[src/rtl/instruction_fetch_unit_if.sv]
// Fetch-stage bus: ROM address/data, stall and redirect inputs,
// registered instruction, its PC, valid flag and stall counter.
interface instruction_fetch_unit_if;
  logic [15:0] oAddress;
  logic [27:0] iInstruction;
  logic        iStall;
  logic        iBranchTaken;
  logic [15:0] iBranchTarget;
  logic [27:0] oInstruction;
  logic [15:0] oPC;
  logic        oValid;
  logic [15:0] oStallCount;

  modport master (
    output oAddress,
    output oInstruction,
    output oPC,
    output oValid,
    output oStallCount,
    input  iInstruction,
    input  iStall,
    input  iBranchTaken,
    input  iBranchTarget
  );

  modport slave (
    input  oAddress,
    input  oInstruction,
    input  oPC,
    input  oValid,
    input  oStallCount,
    output iInstruction,
    output iStall,
    output iBranchTaken,
    output iBranchTarget
  );
endinterface

[src/rtl/instruction_fetch_unit.sv]
// PC and fetch stage: drives ROM address, registers the word,
// handles stalls, branch redirects and folds unconditional jumps.
module instruction_fetch_unit #(
  parameter logic [15:0] RESET_PC   = 16'd0,
  parameter logic [3:0]  JMP_OPCODE = 4'd7,
  parameter logic [27:0] NOP_WORD   = 28'h0000000
) (
  input logic                   Clock,
  input logic                   Reset,
  instruction_fetch_unit_if.master bus
);

  typedef enum logic [1:0] {
    START,
    RUN,
    HOLD
  } state_t;

  state_t      state;
  logic [15:0] pc;
  logic [15:0] opc;
  logic [15:0] cnt;
  logic [27:0] ins;
  logic        val;

  logic        jmp;
  logic [15:0] jtgt;

  assign jmp  = bus.iInstruction[27:24] == JMP_OPCODE;
  assign jtgt = {8'h00, bus.iInstruction[23:16]};

  assign bus.oAddress     = pc;
  assign bus.oInstruction = ins;
  assign bus.oPC          = opc;
  assign bus.oValid       = val;
  assign bus.oStallCount  = cnt;

  always_ff @(posedge Clock) begin
    if (Reset) begin
      state <= START;
      pc    <= RESET_PC;
      opc   <= 16'h0000;
      ins   <= NOP_WORD;
      val   <= 1'b0;
      cnt   <= 16'h0000;
    end else if (bus.iBranchTaken) begin
      state <= RUN;
      pc    <= bus.iBranchTarget;
      ins   <= NOP_WORD;
      val   <= 1'b0;
    end else begin
      unique case (state)
        START: state <= RUN;
        RUN, HOLD: begin
          if (bus.iStall) begin
            state <= HOLD;
            if (cnt != 16'hFFFF)
              cnt <= cnt + 16'd1;
          end else if (jmp) begin
            // jump folded here; execute never sees it
            state <= RUN;
            pc    <= jtgt;
            ins   <= NOP_WORD;
            val   <= 1'b0;
          end else begin
            state <= RUN;
            ins   <= bus.iInstruction;
            opc   <= pc;
            val   <= 1'b1;
            pc    <= pc + 16'd1;
          end
        end
        default: state <= START;
      endcase
    end
  end

endmodule

[src/flat_wrapper.sv]
// flat-port wrapper written by rule: the top's interface ports become plain ports
module instruction_fetch_unit_flat 
#(
  parameter logic [15:0] RESET_PC   = 16'd0,
  parameter logic [3:0]  JMP_OPCODE = 4'd7,
  parameter logic [27:0] NOP_WORD   = 28'h0000000
)
  (Clock, Reset, bus_oAddress, bus_oInstruction, bus_oPC, bus_oValid, bus_oStallCount, bus_iInstruction, bus_iStall, bus_iBranchTaken, bus_iBranchTarget);
  instruction_fetch_unit_if bus_i ();
  input logic Clock;
  input logic Reset;
  output wire logic [$bits(bus_i.oAddress)-1:0] bus_oAddress;
  output wire logic [$bits(bus_i.oInstruction)-1:0] bus_oInstruction;
  output wire logic [$bits(bus_i.oPC)-1:0] bus_oPC;
  output wire logic [$bits(bus_i.oValid)-1:0] bus_oValid;
  output wire logic [$bits(bus_i.oStallCount)-1:0] bus_oStallCount;
  input wire logic [$bits(bus_i.iInstruction)-1:0] bus_iInstruction;
  input wire logic [$bits(bus_i.iStall)-1:0] bus_iStall;
  input wire logic [$bits(bus_i.iBranchTaken)-1:0] bus_iBranchTaken;
  input wire logic [$bits(bus_i.iBranchTarget)-1:0] bus_iBranchTarget;
  assign bus_oAddress = bus_i.oAddress;
  assign bus_oInstruction = bus_i.oInstruction;
  assign bus_oPC = bus_i.oPC;
  assign bus_oValid = bus_i.oValid;
  assign bus_oStallCount = bus_i.oStallCount;
  assign bus_i.iInstruction = bus_iInstruction;
  assign bus_i.iStall = bus_iStall;
  assign bus_i.iBranchTaken = bus_iBranchTaken;
  assign bus_i.iBranchTarget = bus_iBranchTarget;
  instruction_fetch_unit #(.RESET_PC(RESET_PC), .JMP_OPCODE(JMP_OPCODE), .NOP_WORD(NOP_WORD)) u_core (.Clock(Clock), .Reset(Reset), .bus(bus_i));
endmodule
[config.mk]
export PLATFORM = asap7
export DESIGN_NAME = instruction_fetch_unit_flat
export DESIGN_NICKNAME = d
export VERILOG_FILES = /design/src/rtl/instruction_fetch_unit_if.sv /design/src/rtl/instruction_fetch_unit.sv /design/src/flat_wrapper.sv
export SDC_FILE = /design/constraint.sdc
export NUM_CORES = 1
export LEC_CHECK = 0
export BUFFER_PORTS_ARGS = -buffer_cell BUFx4_ASAP7_75t_R
export CORE_MARGIN = 2
export CORE_UTILIZATION = 40
export CORNER = WC
export DETAILED_ROUTE_END_ITERATION = 7
export SETUP_SLACK_MARGIN = 30.0
export SYNTH_ARGS = -nofsm -noshare
export SYNTH_HDL_FRONTEND = slang
export SYNTH_SLANG_ARGS = --single-unit
[constraint.sdc]
# times in ps, capacitances in fF
create_clock -name Clock -period 570 [get_ports Clock]
set_input_delay 57 -clock Clock [delete_from_list [all_inputs] [get_ports Clock]]
set_output_delay 57 -clock Clock [all_outputs]
set_load 2 [all_outputs]
==> flow_summary_export.csv, run 1 <==
group,metric,value,unit
run_status,status,"finished clean",
worst_setup_path,worstSetupEndpointType,"flip-flop",
clock_tree,insertion_delay,94,ps
worst_setup_path,timing.rr.start,"u_core.state[0]$_SDFF_PP0_",
global_routing,grt_max_degree,46,
placement,detailed_place_hpwl,1140,µm
yosys,ys_types,30,
global_routing,grt_pass1_vias,4278,
yosys,synth_ff_type,"DFFHQNx1",
worst_setup_path,r2r_slack,106,ps
clock_tree,cts_root_buffer,"BUFx4",
yosys,synth_compound_area_frac,0.225,
yosys,synth_comb_area_leader,"simple AND/OR/NAND/NOR gates",
drt,num_vias,4588,
run,cap_viol_max_count,0,
yosys,async_reset_ff_frac,0,
yosys,synth_common_cells,"90 x INVx1, 79 x DFFHQNx1, 51 x BUFx2",
power,p_leak,1100,nW
timing,timing.fmax,2160,MHz
timing,skew,6.62,ps
global_routing,grt_pass1_wl,2290,µm
drt,route.detailed.drc,0,
worst_setup_path,cp.required,658,ps
finish,antennaDiodeCount,0,
global_routing,track_usage,0.0684,
timing,fin_crit_sh,0.814,
worst_setup_path,rr_worst_depth,6,
floorplan,rows,44,
drt,routedWlPerCell,2.16,µm
global_routing,gr-total-overflow,0,
placement,io_buffers,124,
floorplan,ioPinCount,125,
yosys,synth_nets,558,
worst_setup_path,worstPathMaxFanout,20,
finish,fin_cells,691,
drt,ant_nets,0,
yosys,ys_warn_count,1,
clock_tree,clk_transition_reported_paths,37,ps
min_path,hold_path_end,"u_core.bus.oAddress[7]$_SDFFE_PP0P_",
min_path,holdPathStages,3,
timing,fin_setup_tns,0,ps
drt,firstDrtPassIters,4,
yosys,yosysTopAreaCellShare,0.383,
yosys,synth_adder_area_share,0,
timing,rsz0062_at_grt,"false",
yosys,syn_area_per_cell,0.118,µm²
min_path,hold_class,"in2reg",
clock_tree,cts.sinks,79,
yosys,ys_seq_area_frac,0.383,
clock_tree,htree_levels,3,
yosys,ys_top_cells_by_area,"DFFHQNx1 38%, AO21x1 7.0%, INVx1 6.6%",
timing,fin_crit,464,ps
floorplan,fp.dieArea,264,µm²
finish,nFillCells,784,
yosys,synth_seq_cells,79,
yosys,synth_xor_area_frac,0.0267,
placement,dp.cells,673,
min_path,hp-start,"bus_iBranchTarget[7]",
floorplan,start_util,0.414,
power,powerDensity,3790,nW/µm²
timing,setup_viol,0,
finish,nNetsFinal,646,
power,ir_drop,1.15,mV
clock_tree,cts_tree,"done",
yosys,netlist_instances,510,
clock_tree,cts_made_buffers,9,
worst_setup_path,start_kind,"flip-flop",
finish,drive_above_1_share,0.420,
timing,drv_slew,0,
worst_setup_path,r2r-end,"u_core.bus.oPC[9]$_SDFFE_PP0P_",
worst_setup_path,critical_path_class,"reg2reg",
yosys,yosys.area.top_type,"DFFHQNx1",
clock_tree,clockBufferDepth,2,
yosys,synthSimpleGateAreaFrac,0.229,
power,total_power,0.279,mW
floorplan,core,145,µm²
drt,routed_wl,1490,µm
drt,viasPerCell,6.64,
floorplan,die_height,16.3,µm
timing,maxSlewHeadroom,0.301,
timing,hold_viol,0,
finish,areaGrowthSynthToFinish,22.7,%
yosys,synth_most_common_cell,"INVx1",
floorplan,die_w,16.3,µm
yosys,synth_area,60.1,µm²
timing,tightest_slew,224,ps
worst_setup_path,arrival,552,ps
placement,gp_congestion,0.550,
drt,drtIter0Drc,108,
-- where the power goes --
| group | switching [mW] | internal, mW | total (mW) |
|---|---|---|---|
| clock | 0.0459 | 0.0440 | 0.0899 |
| combinational | 0.0223 | 0.0272 | 0.0504 |
| sequential | 0.00405 | 0.135 | 0.139 |
-- sequential cells by signal (all words and copies together), names as in the netlist --
signal                   flops
u_core.bus.oInstruction     28
u_core.bus.oStallCount      16
u_core.bus.oPC              16
u_core.state                 2
u_core.bus.oAddress         16
u_core.bus.oValid            1
-- worst max-delay path, cell delays in order (launching register included) --
cell and delay, ps:
DFFHQNx1 96, XOR2x2 75, AND2x2 56, AND2x2 85
BUFx2 71, NAND2x1 18, OA211x2 54
-- metal layers --
| metal | vias to the layer above | global-route usage | wire length (µm) |
|---|---|---|---|
| M7 | - | 0 | 0 |
| M6 | 0 | 0 | 0 |
| M5 | 2 | 0.0277 | 70 |
| M4 | 68 | 0.0505 | 219 |
| M3 | 301 | 0.112 | 603 |
| M2 | 2377 | 0.149 | 597 |
| M1 | 1840 | - | - |
-- logic make-up after synthesis --
family,Yosys count
XOR/XNOR,10
flip-flops,79
buffers and inverters,145
AND/OR/NAND/NOR,152
AO/OA/AOI/OAI,124
-- layout by cell type (no fill, tap or decap), drive strengths merged, types with 5 or more instances in the layout --
master  count
AND3       36
AO21       48
XNOR2       9
AO22        5
OA211      28
NAND2      18
OR4        10
BUF       145
AO32        5
INV        93
OR2         8
OR3        15
DFFHQN     79
OAI21      11
OA21       12
AND2       43
NOR2       14
-- worst max path at each step --
stage,start,to,slack [ps],depth (start not counted)
5_1_grt,u_core.state[0]$_SDFF_PP0_,u_core.bus.oPC[9]$_SDFFE_PP0P_,87,6
3_5_place_dp,u_core.state[0]$_SDFF_PP0_,u_core.bus.oPC[9]$_SDFFE_PP0P_,112,6
6_report,u_core.state[0]$_SDFF_PP0_,u_core.bus.oPC[9]$_SDFFE_PP0P_,106,6
3_3_place_gp,u_core.state[0]$_SDFF_PP0_,u_core.bus.oPC[3]$_SDFFE_PP0P_,117,6
2_1_floorplan,u_core.bus.oStallCount[9]$_SDFFE_PP0P_,u_core.bus.oStallCount[13]$_SDFFE_PP0P_,125,6
4_1_cts,u_core.state[0]$_SDFF_PP0_,u_core.bus.oPC[9]$_SDFFE_PP0P_,105,6
-- metrics by stage --
stage          utilization  instance area [µm²]  hold WS, ps  setup slack [ps]
2_1_floorplan            -                 60.1         68.9               125
3_3_place_gp         0.494                 71.7         86.7               117
3_5_place_dp         0.494                 71.7         86.6               112
4_1_cts              0.508                 73.6         1.58               105
5_1_grt              0.508                 73.7         2.55              87.0
6_report             0.508                 73.7         9.67               106
-- layout make-up --
class	count	area [µm²]	area share
well taps	88	2.57	0.0348
inverters	90	3.95	0.0536
multi-input cells	286	28.9	0.392
flip-flops and latches	79	23.0	0.313
clock buffers	13	1.65	0.0224
clock inverters	3	0.248	0.00336
repair buffers	132	13.3	0.181
-- repair_timing --
action / in CTS / in global routing
hold endpoints to repair: 5 / 1
resized for setup: 0 / 0
setup buffers: 0 / 0
hold buffers: 1 / 1
No activity file was read; power rests on OpenSTA's default activity.
==> run 2: changes to the inputs <==
--- a/config.mk
+++ b/config.mk
@@ -10,6 +10,7 @@
 export CORE_UTILIZATION = 40
 export CORNER = WC
 export DETAILED_ROUTE_END_ITERATION = 7
+export PLACE_DENSITY = 0.67
 export SETUP_SLACK_MARGIN = 30.0
 export SYNTH_ARGS = -nofsm -noshare
 export SYNTH_HDL_FRONTEND = slang
==> constraint.sdc (replaced) <==
# times in ps, capacitances in fF
create_clock -name Clock -period 420 [get_ports Clock]
set_input_delay 42 -clock Clock [delete_from_list [all_inputs] [get_ports Clock]]
set_output_delay 42 -clock Clock [all_outputs]
set_load 2 [all_outputs]
==> run 2 against run 1 <==
Compared with the run above:
- worst setup slack worse by 99 ps
- non-clock buffer count increased by 50
- cell area up 6.0%
- largest power group unchanged
==> flow_summary_export.csv, run 2 (synthesis gave the netlist of run 1 again) <==
group,metric,value,unit
worst_setup_path,critical_path_class,"reg2reg",
min_path,hold_class,"in2reg",
clock_tree,cts.sinks,79,
power,switching_share,0.260,
timing,maxSlewHeadroom,0.456,
worst_setup_path,worstPathMaxFanout,6,
drt,firstDrtPassIters,4,
clock_tree,cts_tree,"done",
worst_setup_path,timing.critical_path.buf_inv,0,
timing,hold_viol,0,
floorplan,ioPinCount,125,
drt,num_vias,4768,
floorplan,core,145,µm²
drt,ant_nets,0,
clock_tree,clockBufferDepth,2,
floorplan,die_w,16.3,µm
worst_setup_path,r2r_slack,7,ps
floorplan,fp.dieArea,264,µm²
floorplan,start_util,0.414,
global_routing,track_usage,0.0701,
global_routing,gr-total-overflow,0,
worst_setup_path,cp-startpoint,"u_core.bus.oStallCount[1]$_SDFFE_PP0P_",
finish,areaGrowthSynthToFinish,30.0,%
drt,route.detailed.drc,0,
finish,layout_common_cells,"133 x BUFx4, 89 x INVx1, 79 x DFFHQNx1",
power,p_int,0.275,mW
worst_setup_path,slowest_delay,101,ps
power,powerDensity,4790,nW/µm²
finish,largest_reg_flops,28,
worst_setup_path,cp.required,498,ps
worst_setup_path,crit_chain,"OR4x1 > OR5x1 > OA211x2 > XNOR2x2 > AND2x2",
drt,routedWlPerCell,2.09,µm
power,p_leak,1190,nW
placement,detailed_place_hpwl,1180,µm
timing,fin_crit,413,ps
clock_tree,htree_levels,3,
drt,wl_m4,257,µm
clock_tree,cts_root_buffer,"BUFx4",
run_status,status,"finished clean",
finish,final_common_cell,"BUFx4",
global_routing,grt_pass1_wl,2340,µm
worst_setup_path,worstSetupEndpointType,"flip-flop",
power,ir_drop,1.47,mV
drt,route.m3.wl,644,µm
timing,setup_viol,0,
clock_tree,clk_transition_reported_paths,35,ps
global_routing,grt_pass1_vias,4537,
drt,drtIter0Drc,133,
timing,skew,6.68,ps
power,p_clk_frac,0.292,
timing,timing.fmax,2420,MHz
run,cap_viol_max_count,0,
placement,dp.cells,702,
floorplan,rows,44,
timing,rsz0062_at_grt,"true",
placement,gp_congestion,0.560,
timing,fin_crit_sh,0.982,
floorplan,die_height,16.3,µm
finish,nNetsFinal,696,
placement,placed_cell_area,74.0,µm²
timing,drv_slew,0,
worst_setup_path,timing.rr.start,"u_core.bus.oStallCount[1]$_SDFFE_PP0P_",
min_path,hp-start,"bus_iBranchTaken",
worst_setup_path,arrival,491,ps
clock_tree,cts_made_buffers,9,
clock_tree,insertion_delay,94,ps
finish,stdcell_area,78.1,µm²
drt,wl_m2,578,µm
power,power.switching,0.0974,mW
drt,viasPerCell,6.43,
global_routing,grt_max_degree,36,
finish,antennaDiodeCount,0,
timing,tightest_slew,174,ps
placement,io_buffers,124,
worst_setup_path,start_kind,"flip-flop",
power,power.share.combinational,0.209,
worst_setup_path,crit_family,"simple AND/OR/NAND/NOR gates",
worst_setup_path,critPathSlowestCell,"OR5x1",
finish,fin_cells,741,
drt,routed_wl,1550,µm
finish,drive_above_1_share,0.469,
power,p_seq_frac,0.499,
[run 2: layer usage]
| layer | vias to the layer above | part of all wire | track usage |
|---|---|---|---|
| M7 | - | 0 | 0 |
| M6 | 0 | 0 | 0 |
| M5 | 0 | 0.042 | 0.0267 |
| M4 | 63 | 0.17 | 0.0508 |
| M3 | 319 | 0.42 | 0.120 |
| M2 | 2446 | 0.37 | 0.149 |
| M1 | 1940 | - | - |
[run 2: power groups by stage]
stage               Combinational, mW  Clock [mW]  Sequential [mW]
floorplan                      0.0467           0            0.195
global placement               0.0727           0            0.194
detailed placement             0.0733           0            0.194
CTS                            0.0752       0.111            0.187
global route                   0.0820       0.117            0.187
finish                         0.0780       0.109            0.187
[run 2: worst paths after layout]
check,endpoint,cells after the start
worst max-delay path,u_core.bus.oStallCount[1]$_SDFFE_PP0P_,5
worst min-delay path,u_core.bus.oAddress[0]$_SDFFE_PP0P_,2
worst max register to register,u_core.bus.oStallCount[1]$_SDFFE_PP0P_,5
worst min register to register,u_core.bus.oPC[13]$_SDFFE_PP0P_,1
[run 2: area by class of cell]
type	count	area, µm²
clock buffers	14	1.50
clock inverters	2	0.146
fillers	802	66.9
inverters	90	3.95
multi-input cells	286	29.2
flip-flops and latches	79	23.0
well taps	88	2.57
repair buffers	182	17.7
[run 2: stage by stage]
stage	worst slack, ps	utilization	hold WS, ps	TNS, ps	power [mW]
after floorplan	-24.9	-	53.9	-56.4	0.241
after global placement	10.4	0.511	84.7	0	0.267
after detailed placement	1.80	0.511	86.6	0	0.267
after CTS	11.5	0.529	0.866	0	0.373
after global routing	2.89	0.539	8.66	0	0.386
final	7.46	0.539	13.7	0	0.374
[run 2: repair_timing]
action / CTS / global route
endpoints found under the setup margin: 52 / 54
endpoints found under the hold margin: 7 / 2
pin swaps: 9 / 11
cloned: 0 / 2
hold buffers: 6 / 2
setup buffers: 5 / 8
resized for setup: 4 / 10
==> run 3: changes to the inputs <==
--- a/config.mk
+++ b/config.mk
@@ -10,7 +10,7 @@
 export CORE_UTILIZATION = 40
 export CORNER = WC
 export DETAILED_ROUTE_END_ITERATION = 7
-export PLACE_DENSITY = 0.67
+export MAX_ROUTING_LAYER = M5
 export SETUP_SLACK_MARGIN = 30.0
 export SYNTH_ARGS = -nofsm -noshare
 export SYNTH_HDL_FRONTEND = slang
==> constraint.sdc (replaced) <==
# times in ps, capacitances in fF
create_clock -name Clock -period 400 [get_ports Clock]
set_input_delay 40 -clock Clock [delete_from_list [all_inputs] [get_ports Clock]]
set_output_delay 40 -clock Clock [all_outputs]
set_load 2 [all_outputs]
==> run 3 against run 2 <==
Compared with the run above:
- the run now ends with setup timing unresolved
- hold slack about the same
- worst setup slack got worse by 19 ps
- clock-buffer cell count unchanged
- utilization increased by 3.0 points
- routed wire length increased by 6.1%
- critical endpoint unchanged
- largest power group unchanged
==> flow_summary_export.csv, run 3 (synthesis gave the netlist of run 1 again) <==
group,metric,value,unit
run_status,status,"finished with violations",
run_status,violations,"setup timing",
timing,hold_viol,0,
drt,firstDrtPassIters,4,
finish,nNetsFinal,723,
worst_setup_path,rr_worst_depth,5,
timing,fin_crit,411,ps
finish,antennaDiodeCount,0,
global_routing,track_usage,0.0990,
clock_tree,insertion_delay,93,ps
timing,fin_ws,-11.4,ps
timing,setup_viol,2,
drt,num_vias,4914,
power,power.switching,0.103,mW
drt,ant_nets,0,
timing,maxSlewHeadroom,0.521,
finish,areaGrowthSynthToFinish,37.2,%
clock_tree,cts.sinks,79,
drt,routed_wl,1640,µm
worst_setup_path,timing.rr.start,"u_core.bus.oStallCount[1]$_SDFFE_PP0P_",
timing,fin_crit_sh,1.03,
clock_tree,cts_tree,"done",
finish,fin_util,0.569,
power,p_seq_frac,0.490,
clock_tree,cts_root_buffer,"BUFx4",
timing,skew,6.60,ps
drt,viasPerCell,6.42,
power,p_leak,1310,nW
timing,worst_hold_slack,13.7,ps
finish,final_common_cell,"BUFx4",
power,switching_share,0.257,
timing,timing.fmax,2430,MHz
power,p_int,0.296,mW
finish,largest_reg_flops,28,
worst_setup_path,start_kind,"flip-flop",
floorplan,start_util,0.414,
global_routing,grt_max_degree,33,
power,power.share.combinational,0.236,
finish,multi_input_area,30.3,µm²
finish,nFillCells,825,
placement,gp_congestion,0.593,
finish,seqCellArea,23.0,µm²
run,cap_viol_max_count,0,
power,powerDensity,4860,nW/µm²
floorplan,fp.dieArea,264,µm²
worst_setup_path,r2r_slack,-11,ps
min_path,hp-start,"Reset",
placement,io_buffers,124,
finish,drive_above_1_share,0.507,
finish,layout_common_cells,"133 x BUFx4, 88 x INVx1, 79 x DFFHQNx1",
floorplan,die_w,16.3,µm
drt,route.detailed.drc,0,
timing,drv_slew,0,
finish,fin_cells,766,
worst_setup_path,r2r-end,"u_core.bus.oStallCount[1]$_SDFFE_PP0P_",
power,p_clk_frac,0.274,
floorplan,rows,44,
clock_tree,clockBufferDepth,2,
clock_tree,clk_transition_reported_paths,35,ps
worst_setup_path,cp.required,477,ps
clock_tree,htree_levels,3,
global_routing,grt_pass1_wl,2530,µm
worst_setup_path,arrival,489,ps
drt,drtIter0Drc,130,
global_routing,gr-total-overflow,0,
placement,dp.cells,714,
floorplan,die_height,16.3,µm
power,ir_drop,1.38,mV
worst_setup_path,worstSetupEndpointType,"flip-flop",
floorplan,ioPinCount,125,
min_path,holdPathStages,3,
timing,tightest_slew,153,ps
global_routing,grt_pass1_vias,4764,
timing,rsz0062_at_grt,"true",
placement,detailed_place_hpwl,1230,µm
worst_setup_path,critical_path_class,"reg2reg",
min_path,hold_path_end,"u_core.bus.oAddress[15]$_SDFFE_PP0P_",
min_path,hold_class,"in2reg",
clock_tree,cts_made_buffers,9,
worst_setup_path,worstPathMaxFanout,6,
drt,routedWlPerCell,2.14,µm
floorplan,core,145,µm²
[run 3: worst max path at each step]
stage / slack (ps) / start / endpoint / depth (start not counted)
after floorplan: -45 / u_core.bus.oStallCount[9]$_SDFFE_PP0P_ / u_core.bus.oStallCount[13]$_SDFFE_PP0P_ / 6
after detailed placement: -12 / u_core.bus.oStallCount[4]$_SDFFE_PP0P_ / u_core.bus.oStallCount[1]$_SDFFE_PP0P_ / 5
after CTS: -9 / u_core.bus.oStallCount[1]$_SDFFE_PP0P_ / u_core.bus.oStallCount[1]$_SDFFE_PP0P_ / 5
final: -11 / u_core.bus.oStallCount[1]$_SDFFE_PP0P_ / u_core.bus.oStallCount[1]$_SDFFE_PP0P_ / 5
after global routing: -23 / u_core.bus.oStallCount[10]$_SDFFE_PP0P_ / u_core.bus.oStallCount[1]$_SDFFE_PP0P_ / 5
after global placement: -7 / u_core.bus.oStallCount[1]$_SDFFE_PP0P_ / u_core.bus.oStallCount[1]$_SDFFE_PP0P_ / 5
[run 3: metal layers]
metal,track usage,routed length [µm]
M6,-,0
M4,0.0385,200
M5,0.0326,92
M7,-,0
M2,0.165,638
M3,0.138,707
[run 3: repair_timing]
| action | in CTS | in global routing |
|---|---|---|
| setup endpoints to repair | 67 | 74 |
| setup buffers | 20 | 2 |
| gates cloned | 9 | 0 |
| hold endpoints to repair | 4 | 2 |
| hold buffers | 5 | 2 |
| gates resized for setup | 56 | 7 |
| pin swaps | 46 | 26 |
[run 3: layout make-up]
type,instances,share of cell area
multi-input cells,289,0.367
repair buffers,206,0.256
well taps,88,0.0311
clock buffers,14,0.0182
flip-flops and latches,79,0.279
inverters,90,0.0481
[run 3: power by group through the flow]
stage          Combinational, mW  Sequential [mW]  Clock [mW]
6_report                  0.0945            0.196       0.110
3_3_place_gp              0.0789            0.203           0
5_1_grt                   0.0992            0.196       0.117
4_1_cts                   0.0941            0.196       0.111
3_5_place_dp              0.0794            0.203           0
2_1_floorplan             0.0505            0.205           0
[run 3: worst max-delay path, cell delays in order (launching register included)]
cell,delay (ps)
DFFHQNx1,84
OR4x1,71
OR5x1,101
OA211x2,65
XNOR2x2,46
AND2x2,28
[run 3: metrics by stage]
stage	setup WS (ps)	instance area, µm²	power, mW	TNS [ps]
2_1_floorplan	-44.9	60.7	0.255	-236
3_3_place_gp	-7.15	75.3	0.282	-7.15
3_5_place_dp	-12.1	75.3	0.283	-14.4
4_1_cts	-8.83	82.0	0.402	-13.6
5_1_grt	-23.0	82.4	0.413	-69.0
6_report	-11.4	82.4	0.401	-18.7
